==> config.mk <==
export PLATFORM = ihp-sg13g2
export DESIGN_NAME = spec_fifo_ckpt_flat
export DESIGN_NICKNAME = d
export VERILOG_FILES = /design/src/rtl/spec_fifo_pkg.sv /design/src/rtl/spec_fifo_ckpt_if.sv /design/src/rtl/spec_fifo_ckpt_ckpt_stack.sv /design/src/rtl/spec_fifo_ckpt.sv /design/src/flat_wrapper.sv
export SDC_FILE = /design/constraint.sdc
export NUM_CORES = 1
export LEC_CHECK = 0
export BUFFER_PORTS_ARGS = -buffer_cell sg13g2_buf_4
export CAP_MARGIN = 20
export CORE_MARGIN = 25
export CORE_UTILIZATION = 25
export CTS_BUF_LIST = sg13g2_buf_16
export CTS_CLUSTER_SIZE = 6
export DETAILED_ROUTE_END_ITERATION = 10
export SYNTH_ARGS = -nofsm -noshare
export SYNTH_HDL_FRONTEND = slang
export SYNTH_SLANG_ARGS = --single-unit
==> constraint.sdc <==
create_clock -name clk -period 1.9 [get_ports clk]
set_input_delay 0.38 -clock clk [delete_from_list [all_inputs] [get_ports clk]]
set_output_delay 0.38 -clock clk [all_outputs]
set_load 0.01 [all_outputs]
==> src/rtl/spec_fifo_pkg.sv <==
// Shared sizing helpers and control-priority encoding for the speculative
// checkpoint FIFO.
package spec_fifo_pkg;

  function automatic int calc_aw(input int depth);
    return $clog2(depth);
  endfunction

  function automatic int calc_pw(input int depth);
    return $clog2(depth) + 1;
  endfunction

  function automatic int calc_cw(input int num_ckpt);
    return (num_ckpt <= 1) ? 1 : $clog2(num_ckpt);
  endfunction

  localparam int DEF_DEPTH    = 16;
  localparam int DEF_NUM_CKPT = 4;
  localparam int DEF_PW       = calc_pw(DEF_DEPTH);

  typedef logic [DEF_PW-1:0] ptr_t;

  // Highest-priority request wins each cycle; lower ones are ignored.
  typedef enum logic [2:0] {
    CTL_NONE,
    CTL_MARK,
    CTL_ROLLBACK,
    CTL_REVERT,
    CTL_COMMIT
  } ctl_e;

endpackage

==> src/rtl/spec_fifo_ckpt_if.sv <==
// Producer/consumer bundle of the speculative FIFO; master drives requests,
// slave is the FIFO itself.
interface spec_fifo_ckpt_if
  import spec_fifo_pkg::*;
#(
  parameter int WIDTH    = 8,
  parameter int DEPTH    = 16,
  parameter int NUM_CKPT = 4
);
  localparam int PW = calc_pw(DEPTH);
  localparam int CW = calc_cw(NUM_CKPT);

  logic             ready_in;
  logic             valid_in;
  logic [WIDTH-1:0] data_in;
  logic             mark;
  logic             mark_ready;
  logic [CW-1:0]    mark_id;
  logic             rollback;
  logic [CW-1:0]    rollback_id;
  logic             revert;
  logic             commit;
  logic             ready_out;
  logic             valid_out;
  logic [WIDTH-1:0] data_out;
  logic [PW-1:0]    commit_count;
  logic [PW-1:0]    spec_count;
  logic [CW:0]      ckpt_count;

  modport master (
    input  ready_in, mark_ready, mark_id, valid_out, data_out,
           commit_count, spec_count, ckpt_count,
    output valid_in, data_in, mark, rollback, rollback_id, revert, commit,
           ready_out
  );

  modport slave (
    output ready_in, mark_ready, mark_id, valid_out, data_out,
           commit_count, spec_count, ckpt_count,
    input  valid_in, data_in, mark, rollback, rollback_id, revert, commit,
           ready_out
  );

endinterface

==> src/rtl/spec_fifo_ckpt_ckpt_stack.sv <==
// LIFO of saved speculative write pointers with push, truncate-to-id and
// clear; any entry can be read by id for rollback.
module ckpt_stack #(
  parameter int NUM_CKPT = 4,
  parameter int PW       = 5,
  parameter int CW       = 2
) (
  input  logic          clk,
  input  logic          reset,
  input  logic          push,
  input  logic [PW-1:0] push_ptr,
  input  logic          truncate,
  input  logic [CW-1:0] trunc_id,
  input  logic          clear,
  input  logic [CW-1:0] rd_id,
  output logic [PW-1:0] sel_ptr,
  output logic [CW:0]   count,
  output logic          full
);
  localparam logic [CW:0] MAX_CNT = (CW+1)'(NUM_CKPT);

  logic [PW-1:0] stack [NUM_CKPT];
  logic [CW:0]   cnt;
  logic          trunc_ok;

  assign count    = cnt;
  assign full     = (cnt == MAX_CNT);
  assign sel_ptr  = stack[rd_id];
  assign trunc_ok = ({1'b0, trunc_id} < cnt);

  always_ff @(posedge clk) begin
    if (push && !full)
      stack[cnt[CW-1:0]] <= push_ptr;
  end

  // Operations are mutually exclusive from the caller; clear dominates anyway.
  always_ff @(posedge clk) begin
    if (reset)
      cnt <= '0;
    else if (clear)
      cnt <= '0;
    else if (truncate && trunc_ok)
      cnt <= {1'b0, trunc_id};
    else if (push && !full)
      cnt <= cnt + 1'b1;
  end

endmodule

==> src/rtl/spec_fifo_ckpt.sv <==
// Speculative FIFO: producer writes ahead of a commit point with nested
// checkpoints; the consumer only ever sees committed entries.
module spec_fifo_ckpt
  import spec_fifo_pkg::*;
#(
  parameter int WIDTH    = 8,
  parameter int DEPTH    = 16,
  parameter int NUM_CKPT = 4
) (
  input logic             clk,
  input logic             reset,
  spec_fifo_ckpt_if.slave bus
);
  localparam int AW = calc_aw(DEPTH);
  localparam int PW = calc_pw(DEPTH);
  localparam int CW = calc_cw(NUM_CKPT);
  localparam logic [PW-1:0] FULL_LVL = PW'(DEPTH);

  logic [WIDTH-1:0] mem [DEPTH];
  logic [PW-1:0]    rd_ptr;
  logic [PW-1:0]    wr_ptr;
  logic [PW-1:0]    spec_wr_ptr;
  logic [PW-1:0]    spec_cnt;
  logic [PW-1:0]    commit_cnt;
  logic [PW-1:0]    ckpt_ptr;
  logic [PW-1:0]    spec_next;
  logic [CW:0]      ckpt_cnt;
  logic             ckpt_full;
  logic             write;
  logic             read;
  logic             rb_legal;
  ctl_e             ctl;

  assign spec_cnt   = spec_wr_ptr - rd_ptr;
  assign commit_cnt = wr_ptr - rd_ptr;
  assign write      = bus.valid_in & bus.ready_in;
  assign read       = bus.ready_out & bus.valid_out;
  assign rb_legal   = ({1'b0, bus.rollback_id} < ckpt_cnt);
  assign spec_next  = spec_wr_ptr + {{(PW-1){1'b0}}, write};

  assign bus.ready_in     = (spec_cnt != FULL_LVL);
  assign bus.valid_out    = (commit_cnt != '0);
  assign bus.data_out     = mem[rd_ptr[AW-1:0]];
  assign bus.commit_count = commit_cnt;
  assign bus.spec_count   = spec_cnt;
  assign bus.ckpt_count   = ckpt_cnt;
  assign bus.mark_ready   = !ckpt_full;
  assign bus.mark_id      = ckpt_cnt[CW-1:0];

  always_comb begin
    ctl = CTL_NONE;
    if (bus.commit)
      ctl = CTL_COMMIT;
    else if (bus.revert)
      ctl = CTL_REVERT;
    else if (bus.rollback && rb_legal)
      ctl = CTL_ROLLBACK;
    else if (bus.mark && !ckpt_full)
      ctl = CTL_MARK;
  end

  ckpt_stack #(
    .NUM_CKPT (NUM_CKPT),
    .PW       (PW),
    .CW       (CW)
  ) u_ckpt_stack (
    .clk      (clk),
    .reset    (reset),
    .push     (ctl == CTL_MARK),
    .push_ptr (spec_wr_ptr),
    .truncate (ctl == CTL_ROLLBACK),
    .trunc_id (bus.rollback_id),
    .clear    ((ctl == CTL_COMMIT) || (ctl == CTL_REVERT)),
    .rd_id    (bus.rollback_id),
    .sel_ptr  (ckpt_ptr),
    .count    (ckpt_cnt),
    .full     (ckpt_full)
  );

  // A discarded write may still land in memory: the slot is beyond every
  // committed entry, so nothing visible is disturbed.
  always_ff @(posedge clk) begin
    if (write)
      mem[spec_wr_ptr[AW-1:0]] <= bus.data_in;
  end

  always_ff @(posedge clk) begin
    if (reset) begin
      rd_ptr      <= '0;
      wr_ptr      <= '0;
      spec_wr_ptr <= '0;
    end else begin
      if (read)
        rd_ptr <= rd_ptr + 1'b1;
      case (ctl)
        CTL_COMMIT: begin
          wr_ptr      <= spec_next;
          spec_wr_ptr <= spec_next;
        end
        CTL_REVERT:   spec_wr_ptr <= wr_ptr;
        CTL_ROLLBACK: spec_wr_ptr <= ckpt_ptr;
        default:      spec_wr_ptr <= spec_next;
      endcase
    end
  end

  always @(posedge clk) begin
    if (!reset) begin
      if (bus.rollback && !bus.commit && !bus.revert)
        assert (rb_legal)
          else $warning("rollback_id %0d ignored, only %0d checkpoints held",
                        bus.rollback_id, ckpt_cnt);
      if (bus.mark && !bus.commit && !bus.revert && !(bus.rollback && rb_legal))
        assert (!ckpt_full)
          else $warning("mark dropped, checkpoint stack full");
    end
  end

endmodule

==> src/flat_wrapper.sv <==
// flat-port wrapper written by rule: the top's interface ports become plain ports
module spec_fifo_ckpt_flat import spec_fifo_pkg::*;
#(
  parameter int WIDTH    = 8,
  parameter int DEPTH    = 16,
  parameter int NUM_CKPT = 4
)
  (clk, reset, bus_ready_in, bus_mark_ready, bus_mark_id, bus_valid_out, bus_data_out, bus_commit_count, bus_spec_count, bus_ckpt_count, bus_valid_in, bus_data_in, bus_mark, bus_rollback, bus_rollback_id, bus_revert, bus_commit, bus_ready_out);
  spec_fifo_ckpt_if #(.WIDTH(WIDTH), .DEPTH(DEPTH), .NUM_CKPT(NUM_CKPT)) bus_i ();
  input logic clk;
  input logic reset;
  output wire logic [$bits(bus_i.ready_in)-1:0] bus_ready_in;
  output wire logic [$bits(bus_i.mark_ready)-1:0] bus_mark_ready;
  output wire logic [$bits(bus_i.mark_id)-1:0] bus_mark_id;
  output wire logic [$bits(bus_i.valid_out)-1:0] bus_valid_out;
  output wire logic [$bits(bus_i.data_out)-1:0] bus_data_out;
  output wire logic [$bits(bus_i.commit_count)-1:0] bus_commit_count;
  output wire logic [$bits(bus_i.spec_count)-1:0] bus_spec_count;
  output wire logic [$bits(bus_i.ckpt_count)-1:0] bus_ckpt_count;
  input wire logic [$bits(bus_i.valid_in)-1:0] bus_valid_in;
  input wire logic [$bits(bus_i.data_in)-1:0] bus_data_in;
  input wire logic [$bits(bus_i.mark)-1:0] bus_mark;
  input wire logic [$bits(bus_i.rollback)-1:0] bus_rollback;
  input wire logic [$bits(bus_i.rollback_id)-1:0] bus_rollback_id;
  input wire logic [$bits(bus_i.revert)-1:0] bus_revert;
  input wire logic [$bits(bus_i.commit)-1:0] bus_commit;
  input wire logic [$bits(bus_i.ready_out)-1:0] bus_ready_out;
  assign bus_ready_in = bus_i.ready_in;
  assign bus_mark_ready = bus_i.mark_ready;
  assign bus_mark_id = bus_i.mark_id;
  assign bus_valid_out = bus_i.valid_out;
  assign bus_data_out = bus_i.data_out;
  assign bus_commit_count = bus_i.commit_count;
  assign bus_spec_count = bus_i.spec_count;
  assign bus_ckpt_count = bus_i.ckpt_count;
  assign bus_i.valid_in = bus_valid_in;
  assign bus_i.data_in = bus_data_in;
  assign bus_i.mark = bus_mark;
  assign bus_i.rollback = bus_rollback;
  assign bus_i.rollback_id = bus_rollback_id;
  assign bus_i.revert = bus_revert;
  assign bus_i.commit = bus_commit;
  assign bus_i.ready_out = bus_ready_out;
  spec_fifo_ckpt #(.WIDTH(WIDTH), .DEPTH(DEPTH), .NUM_CKPT(NUM_CKPT)) u_core (.clk(clk), .reset(reset), .bus(bus_i));
endmodule
==> metrics.txt, run 1 <==
Num CTS Buffers=49; Highest Clock Rate=between 500 and 600 MHz; maxcap violations=0; combinational power share=11.8%; Slew Limit Fails=0; Clk pwr share=42.9%; Pwr Total=roughly 12 mW; # placed instances=a little under 900; DR vias=~5.5k; Synth area leader=dfrbpq_1; setup violators final=0; Least-Margin Pin Slew=365 ps; mux cell area share after synthesis=between 20% and 30%; worst hold margin=approximately 260 ps; CTS tree=done; overall routing resource usage=4.33%; crit path max fanout=8; wl on Metal2=15000 µm; # diodes=0; hold_sp=reset; failing checks=fanout limit; vias in the first global route=between 6k and 7k; Die ar.=91200 µm²; DPL Wire Length=about 21000 µm; Yosys warnings=1; internal power=9.88 mW; # rows=66; worst setup path class=flop to output pin; Routed WL=29500 µm; die height=around 300 µm; Metal4 wire len=between 100 and 150 µm; RR Startpoint=u_core.rd_ptr[0]; unique cell type count in the Yosys netlist=35; Tapcells=0; Chip Width=about 300 µm; RSZ-0062 raised after global routing=true; sequential share of power=about 45%; final hold vios=0; Tcrit/Tclk final=93.8%; dpl ws=~120 ps; fin cells=~940; min cycle time layout=1780 ps; Antenna Violating Nets Remaining=0; H-tree levels=5; CTS sink count=between 150 and 200; Worst-Skew Late Latency=approximately 290 ps; Initial Util=25.3%; # DRC=0; # nets final=947; main area contributors after synthesis=dfrbpq_1 (52%), mux2_1 (17%), mux4_1 (11%); vias per inst=~5.9; maximum VDD drop=0.00582 V; Hold Crit Class=input pin to flop; Wirelength per Cell=roughly 31 µm; Leak=approximately 2800 nW; routability congestion estimate=0.489; 1st-iter DRT viols=between 200 and 250; TritonRoute pass-1 iters=4; Worst Path Required=around 1500 ps; Top FF cell, synth=dfrbpq_1; run status=complete, but fails checks; top-area cell type share of the netlist area=a little over half; area share of and/or/nand/nor cells after synthesis=under 10%; layout cell share with drive strength beyond 1=15.6%; Area growth syn-to-layout=25.5%; grt total ovfl=0; Pwr Density=around 610 nW/µm²; IO buf count=43; Post-Syn Area=15900 µm²; Core Region=62600 µm²; clock transition at the registers of the reported paths=roughly 20 ps; Setup WS post-layout=between 100 and 150 ps; Yosys reg bits=170; clock root cell=buf_16; global-route wire length before repair=between 40000 and 50000 µm; sw frac=between 15 and 20%; post-synthesis area per instance=~24 µm²; CP Capture Type=output pin; XOR/XNOR Fraction of Synth Area=2.01%; Arr. time, crit path=~1400 ps; max-fanout violation count=1; largest family of logic cells by synthesized area=multiplexers; CTS max path bufs=3; routed wl Metal3=between 10000 and 15000 µm; Startpoint Class=flop; Rel. slew slack=a little under nine tenths; I/O pins=44; initial antenna violation count=0; clock skew=between 10 and 15 ps; complex-gate fraction of the synthesized area=3.20%; switching power=between 2 and 2.5 mW; post-synthesis sequential area ratio=a little over half; Mapped Cells=668; largest net degree at the start of global routing=17
worst paths after layout:
path	cells after the start	end	slack, ps
max reg2reg	10	u_core.mem[10][3]	120
min reg2reg	2	u_core.u_ckpt_stack.stack[2][1]	290
min	2	u_core.wr_ptr[3]	260
max	5	bus_data_out[3]	120
through the flow:
stage / cell area (µm²) / utilization, % / setup TNS, ps
6_report: 19900 / 31.8 / 0
3_3_place_gp: 17500 / 27.9 / 0
3_5_place_dp: 17500 / 27.9 / 0
2_1_floorplan: 17100 / - / 0
4_1_cts: 19800 / 31.6 / 0
5_1_grt: 19900 / 31.8 / -21.9
layout make-up:
class / count / area [µm²]
clock buffers: 49 / 2220
clock inverters: 10 / 54.4
fillers: 3949 / 42700
inverters: 14 / 78.0
multi-input cells: 406 / 6670
flip-flops and latches: 170 / 8330
tie cells: 170 / 1230
repair buffers: 118 / 1330
cell usage in the layout, fill, tap and decap left out, drive strengths merged, types with 2 or more instances in the layout:
cell	n
nand3b	2
nor2b	13
nand4	5
nand2b	13
nor4	13
mux4	45
mux2	147
nor3	19
tiehi	170
and3	3
a21o	9
dfrbpq	170
o21ai	18
a221oi	4
nor2	21
xnor2	13
nand2	22
inv	24
buf	167
xor2	9
nand3	18
a21oi	19
or2	9
sequential cells by signal, summed over array words and instances, names as in the netlist, named ones only:
name and flops:
u_core.mem 128, u_core.rd_ptr 5, u_core.spec_wr_ptr 5, u_core.u_ckpt_stack.count 3
u_core.u_ckpt_stack.stack 20, u_core.wr_ptr 5
power groups by stage:
stage	logic, mW	registers (mW)	clock network, mW
6_report	1.43	5.46	5.18
5_1_grt	1.56	5.50	5.37
4_1_cts	1.44	5.47	5.21
3_5_place_dp	1.41	5.50	0
3_3_place_gp	1.41	5.49	0
2_1_floorplan	0.996	5.41	0
routing by layer:
metal,track usage (%),part of all wire [%],vias to the layer above
Metal2,9.70,51,2532
Metal3,7.76,49,31
Metal4,0,0.47,0
Metal1,-,-,2942
Metal5,0,0,-
repair_timing:
action	4_1_cts	5_1_grt
hold buffers	0	0
hold endpoints to repair	0	0
pin swaps	1	5
setup endpoints to repair	9	19
gates resized for setup	8	17
setup buffers	1	3
kinds of logic after synthesis:
| logic type | Yosys count |
|---|---|
| multiplexers | 192 |
| XOR/XNOR | 22 |
| AND/OR/NAND/NOR | 142 |
| AO/OA/AOI/OAI | 50 |
| buffers and inverters | 91 |
| flip-flops | 170 |
| other | 1 |
synthesized netlist by cell type, types with 2 or more instances:
library cell  number
nor4_1             5
and3_1             3
xnor2_1           13
buf_4             11
or2_1              9
nand2_1           22
a21oi_1           19
mux4_1            45
nor4_2             8
dfrbpq_1         170
xor2_1             9
nor3_2             6
nand3_1           18
o21ai_1           18
nand2b_1          13
nor3_1            13
buf_2              8
buf_1             47
inv_1             13
nor2_1            20
mux2_1           147
nor2b_1           12
a21o_1             9
a221oi_1           4
buf_8             11
nand3b_1           2
nand4_1            5
critical path, stage by stage, from the launching register on:
cell      delay [ps]
dfrbpq_1         240
buf_8            140
buf_1            170
mux4_1           260
mux4_1           210
buf_4             90
(Power assumes the default switching activity.)
==> inputs of run 2 (changes only) <==
--- a/config.mk
+++ b/config.mk
@@ -10,8 +10,9 @@
 export CORE_MARGIN = 25
 export CORE_UTILIZATION = 25
 export CTS_BUF_LIST = sg13g2_buf_16
-export CTS_CLUSTER_SIZE = 6
+export CTS_CLUSTER_SIZE = 7
 export DETAILED_ROUTE_END_ITERATION = 10
 export SYNTH_ARGS = -nofsm -noshare
 export SYNTH_HDL_FRONTEND = slang
+export SYNTH_HIERARCHICAL = 1
 export SYNTH_SLANG_ARGS = --single-unit
==> run 2 against run 1 <==
Net effect: global-route usage decreased by 0.13 points; sequential cell count unchanged; clock power decreased by 0.8%; clock skew decreased by 4.8 ps; first-iteration DRC count increased by 7.9%; cell count decreased by 1.3%; largest power group unchanged; core utilization increased by 0.41 points; non-clock buffer count unchanged; synthesized cell count decreased by 3.9%; the flow still finishes with violations (fanout limit).
==> metrics.txt, run 2 <==
largest net degree at the start of global routing=17 (unchanged); slowest stage delay, CP=220 ps (-40 ps); Post-Syn Area=15500 µm² (-2.1%); 1st-iter DRT viols=233 (+7.9%); clock skew=7.06 ps (-4.76 ps); top-area cell type share of the netlist area=53.6% (+1.1 points); TritonRoute pass-1 iters=4 (unchanged); Area growth syn-to-layout=26.7%; crit path max fanout=6 (-2); Post-CTS Hold Buffers=0 (unchanged); post-synthesis area per instance=24.2 µm² (+1.8%); Top FF cell, synth=dfrbpq_1; post-route cell area=19700 µm² (-1.2%); DPL Wire Length=20400 µm (-3.4%); clock transition at the registers of the reported paths=20 ps (about the same); Most Frequent Cell on Critical Path=buf_4; worst setup path class=flop to output pin; # placed instances=861 (-1.6%); # nets final=935 (-1.3%); IO buf count=43 (unchanged); Yosys reg bits=170 (unchanged); unique cell type count in the Yosys netlist=35 (unchanged); routed wl Metal3=12400 µm (-13%); # DRC=0 (unchanged); setup violators final=0 (unchanged); Fillers=3836 (-2.9%); Post-synth top cells=dfrbpq_1 (170), mux2_1 (145), mux4_1 (45), buf_1 (35), nor2_1 (30); fin cells=925 (-1.3%); maximum VDD drop=0.00742 V (+28%); global-route wire length before repair=42700 µm (-3.9%); CP cell instances=buf_4 > nor2b_2 > a221oi_1 > buf_2 > or4_1 > a21o_1 > buf_4; family with the most delay on the worst path=buffers and inverters; Rel. slew slack=85.4% (about the same); Cell Area, Placed=17300 µm² (-1.0%); Wirelength per Cell=30.3 µm (-3.7%); Yosys warnings=5 (+4); Metal4 wire len=108 µm (-22%); routability congestion estimate=0.484 (-0.98%); post-synthesis sequential area ratio=53.6% (+1.1 points); Setup TNS=0 ps (unchanged); Mapped Cells=642 (-3.9%); H-tree levels=5 (unchanged); main area contributors after synthesis=dfrbpq_1 (54%), mux2_1 (17%), mux4_1 (11%); run status=complete, but fails checks; top-count cell post-synth=dfrbpq_1; most common cell after layout, fill and taps aside=tiehi; I/O pins=44 (unchanged); RR Startpoint=u_core/spec_wr_ptr[1]; max reg flops=128 (unchanged); Highest Clock Rate=556 MHz (-0.96%); # diodes=0 (unchanged); max-fanout violation count=1 (unchanged); Initial Util=25.4% (+0.086 points); Chip Width=299 µm (-0.89%); Core Region=61100 µm² (-2.5%); clock root cell=buf_16; CTS sink count=170 (unchanged); vias in the first global route=5930 (-3.1%); min cycle time layout=1800 ps (+17.2 ps); Slew Limit Fails=0 (unchanged); maxcap violations=0 (unchanged); vias per inst=5.77 (-1.8%); slowest stage cell, crit path=dfrbpq_1; overall routing resource usage=4.20% (-0.13 points); layout cell share with drive strength beyond 1=14.9% (-0.66 points); Crit. Startpoint=u_core/rd_ptr[1]; Hold Crit Class=input pin to flop; register area=8330 µm² (about the same); CP Capture Type=output pin; wl on Metal2=15500 µm (+3.3%); CTS max path bufs=3 (unchanged); Worst-Skew Late Latency=290 ps (about the same); Die ar.=89600 µm² (-1.8%); Leak=2740 nW (-2.9%); Tapcells=0 (unchanged); Num CTS Buffers=49 (unchanged); hold_sp=bus_data_in[1]; die height=299 µm (-0.89%); commonest cells after routing, fill and taps aside=tiehi (170), dfrbpq_1 (168), mux2_1 (145); initial antenna violation count=0 (unchanged); DR vias=5337 (-3.1%); # rows=65 (-1.5%); grt total ovfl=0 (unchanged); Least-Margin Pin Slew=366 ps (+1.07 ps); Final Core Density=32.2% (+0.41 points); Worst Path Required=1520 ps (about the same); Tcrit/Tclk final=94.7% (+0.90 points); Buf+Inv Stages, Crit Path=3 (unchanged); CTS tree=done; Multi-input gate area=6450 µm² (-3.3%); Antenna Violating Nets Remaining=0 (unchanged); Synth area leader=dfrbpq_1; Startpoint Class=flop; Routed WL=28000 µm (-5.0%); Pwr Density=637 nW/µm² (+5.0%); Arr. time, crit path=1420 ps (+20 ps); failing checks=fanout limit; final hold vios=0 (unchanged)
## run 2: cell types whose count changed in the layout (fill, tap and decap cells not counted), moves of 5 or more
cell / previous run / this run
nor2_1: 19 / 28
nor4_2: 9 / 0
buf_4: 55 / 48
nor3_1: 12 / 5
nor3_2: 7 / 0
a21o_1: 9 / 3
nand2_1: 22 / 16
or2_1: 9 / 3
a22oi_1: 0 / 5
and2_1: 1 / 6
mux2_2: 0 / 5
## run 2: kinds of logic after synthesis
logic type      synth area share, %
buf+inv                        4.87
flops                          53.6
xor+xnor                       2.62
compound gates                 2.90
mux                            28.6
other cells                  0.0935
simple gates                   7.28
## run 2: through the flow
step | setup slack [ps] | hold slack [ps] | power, mW
2_1_floorplan | 348 | 298 | 6.91
4_1_cts | 2.34 | 244 | 12.6
3_3_place_gp | 131 | 308 | 7.39
3_5_place_dp | 132 | 310 | 7.41
6_report | 101 | 293 | 12.5
5_1_grt | -18.4 | 259 | 12.9
## run 2: final cells by class
cell class	count	area share (%)
Clock buffer	49	11.3
Multi-Input combinational cell	395	32.8
Sequential cell	170	42.3
Clock inverter	10	0.277
Inverter	13	0.369
Tie cell	170	6.27
Timing Repair Buffer	118	6.68
## run 2: layer usage
| layer | track usage [%] | share of wire, % | up-vias |
|---|---|---|---|
| Metal1 | - | - | 2865 |
| Metal2 | 10.2 | 55 | 2450 |
| Metal3 | 6.93 | 44 | 22 |
| Metal4 | 0 | 0.39 | 0 |
| Metal5 | 0 | 0 | - |
## run 2: worst paths after layout
kind,endpoint,depth (start not counted),slack (ps)
max reg2reg,u_core/mem[1][0],9,180
min reg2reg,u_core/mem[9][6],1,310
min,u_core/mem[15][1],2,290
max,bus_valid_out,7,100
## run 2: where the power goes
group	switching, mW	internal (mW)	total [mW]
Clock	1.39	3.75	5.14
Combinational	0.593	0.933	1.53
Sequential	0.208	5.66	5.86
## run 2: repair_timing
item	in CTS	in global routing
setup endpoints to repair	7	23
resized for setup	3	10
pin swaps	0	3
setup buffers	0	6
gates cloned	0	0
==> inputs of run 3 (changes only) <==
--- a/config.mk
+++ b/config.mk
@@ -8,10 +8,11 @@
 export BUFFER_PORTS_ARGS = -buffer_cell sg13g2_buf_4
 export CAP_MARGIN = 20
 export CORE_MARGIN = 25
-export CORE_UTILIZATION = 25
+export CORE_UTILIZATION = 58
 export CTS_BUF_LIST = sg13g2_buf_16
 export CTS_CLUSTER_SIZE = 7
 export DETAILED_ROUTE_END_ITERATION = 10
+export PLACE_DENSITY = 0.79
 export SYNTH_ARGS = -nofsm -noshare
 export SYNTH_HDL_FRONTEND = slang
 export SYNTH_HIERARCHICAL = 1
==> run 3 against run 2 <==
Net effect: the flow still finishes with violations (fanout limit); die area down 49%; cell area increased by 0.13%; power increased by 0.21%; register-to-register slack got worse by 60 ps; sequential share of layout area is 0.064 points lower; first-iteration DRC count is 55% higher; core utilization up 44 points; fmax down 0.81%; cell count is 0.32% lower; sequential power is essentially flat.
==> metrics.txt, run 3 (same netlist as run 2, synthesis figures left out) <==
run status=complete, but fails checks; failing checks=fanout limit; Hold Crit Class=input pin to flop; Rel. slew slack=85.9% (+0.52 points); die height=214 µm (-29%); # placed instances=855 (-0.70%); final hold vios=0 (unchanged); combinational power share=12.2% (about the same); Wirelength per Cell=29.7 µm (-1.8%); # nets final=932 (-0.32%); most common cell after layout, fill and taps aside=tiehi; initial antenna violation count=0 (unchanged); CTS tree=done; overall routing resource usage=8.06% (+3.9 points); DPL Wire Length=19300 µm (-5.6%); max reg flops=128 (unchanged); # DRC=0 (unchanged); Initial Util=59.9% (+35 points); Tapcells=0 (unchanged); max-fanout violation count=1 (unchanged); dpl ws=-29.9 ps (-162 ps); commonest cells after routing, fill and taps aside=tiehi (170), dfrbpq_1 (169), mux2_1 (145); GRT Max-Usage Layer=Metal2; # rows=42 (-35%); Num CTS Buffers=49 (unchanged); Worst Path Required=1520 ps (about the same); Die ar.=45600 µm² (-49%); min cycle time layout=1810 ps (+14.7 ps); vias per inst=6.07 (+5.2%); Post-CTS Hold Buffers=0 (unchanged); switching power=2.22 mW (+1.0%); 1st-iter DRT viols=361 (+55%); clock skew=7.85 ps (+0.788 ps); Startpoint Class=flop; layout cell share with drive strength beyond 1=15.4% (+0.48 points); vias in the first global route=5776 (-2.6%); maximum VDD drop=0.00568 V (-23%); # diodes=0 (unchanged); CTS max path bufs=3 (unchanged); CTS sink count=170 (unchanged); worst setup path class=flop to output pin; Area growth syn-to-layout=26.8%; Tcrit/Tclk final=95.5% (+0.78 points); largest net degree at the start of global routing=17 (unchanged); sequential share of power=46.8% (about the same); Chip Width=214 µm (-29%); maxcap violations=0 (unchanged); routability congestion estimate=0.516 (+6.7%); CP Capture Type=output pin; Worst-Skew Late Latency=290 ps (about the same); post-route cell area=19700 µm² (+0.13%); DR vias=5596 (+4.9%); Core Region=25900 µm² (-58%); Leak=570 nW (-79%); Pwr Density=638 nW/µm² (about the same); Antenna Violating Nets Remaining=0 (unchanged); I/O pins=44 (unchanged); Setup WS post-layout=86.1 ps (-14.8 ps); Pwr Total=12.6 mW (+0.21%); setup violators final=0 (unchanged); Highest Clock Rate=551 MHz (-0.81%); IO buf count=43 (unchanged); fin cells=922 (-0.32%); TritonRoute pass-1 iters=6 (+2); Least-Margin Pin Slew=353 ps (-13.1 ps); r2r worst-path depth=10 (+1); Slew Limit Fails=0 (unchanged); H-tree levels=5 (unchanged); sw frac=17.6% (+0.14 points); clock root cell=buf_16; Cell Area, Placed=17300 µm² (-0.22%); Arr. time, crit path=1430 ps (about the same); Clk pwr share=41.0% (about the same); grt total ovfl=0 (unchanged); Metal3 track demand over resource=12.1% (+5.2 points); clock transition at the registers of the reported paths=20 ps (about the same); crit path max fanout=8 (+2); Metal2 usage=21.0% (+11 points); Worst Hold Depth=2 (unchanged); grt Metal4 use=0.135% (+0.14 points); global-route wire length before repair=41500 µm (-3.0%); internal power=10.3 mW (about the same); Routed WL=27400 µm (-2.1%)
[run 3: area by class of cell]
class                   count  area, µm²
repair buffers            115       1340
clock inverters            10       54.4
multi-input cells         395       6450
tie cells                 170       1230
fillers                   935       6210
inverters                  13       70.8
flip-flops and latches    170       8330
clock buffers              49       2220
[run 3: worst paths after layout]
check | slack [ps] | endpoint | startpoint
max | 90 | bus_commit_count[4] | u_core/rd_ptr[0]
min | 250 | u_core/spec_wr_ptr[0] | reset
min reg2reg | 310 | u_core/mem[3][0] | u_core/mem[3][0]
max reg2reg | 120 | u_core/mem[13][1] | u_core/spec_wr_ptr[1]
[run 3: through the flow]
stage | setup TNS (ps) | hold WS, ps | utilization [%]
finish | 0 | 254 | 76.0
global route | -8.83 | 238 | 76.0
CTS | 0 | 241 | 75.6
detailed placement | -55.9 | 309 | 66.7
global placement | 0 | 308 | 66.7
floorplan | 0 | 298 | -
[run 3: worst max-delay path: stages, from the launching register on]
cell	delay [ps]
dfrbpq_1	190
buf_4	130
nor2b_2	140
a221oi_1	90
buf_2	110
nor2_2	90
nor2_1	50
o21ai_1	110
xor2_1	130
buf_4	110
[run 3: what timing repair did]
item                                    4_1_cts  5_1_grt
endpoints found under the setup margin       12       60
pin swaps                                     0        4
endpoints found under the hold margin         0        0
gates resized for setup                       5        7
setup buffers                                 2        6
[run 3: routing by layer]
metal | vias up | wire (µm)
Metal5 | - | 0
Metal4 | 0 | 764
Metal3 | 136 | 11300
Metal1 | 2860 | -
Metal2 | 2600 | 15300
[run 3: power by group through the flow]
stage,clock [mW],sequential (mW),combinational [mW]
after floorplan,0,5.81,1.10
after global placement,0,5.89,1.47
after detailed placement,0,5.91,1.49
after CTS,5.17,5.88,1.51
after global routing,5.35,5.92,1.64
final,5.15,5.88,1.53
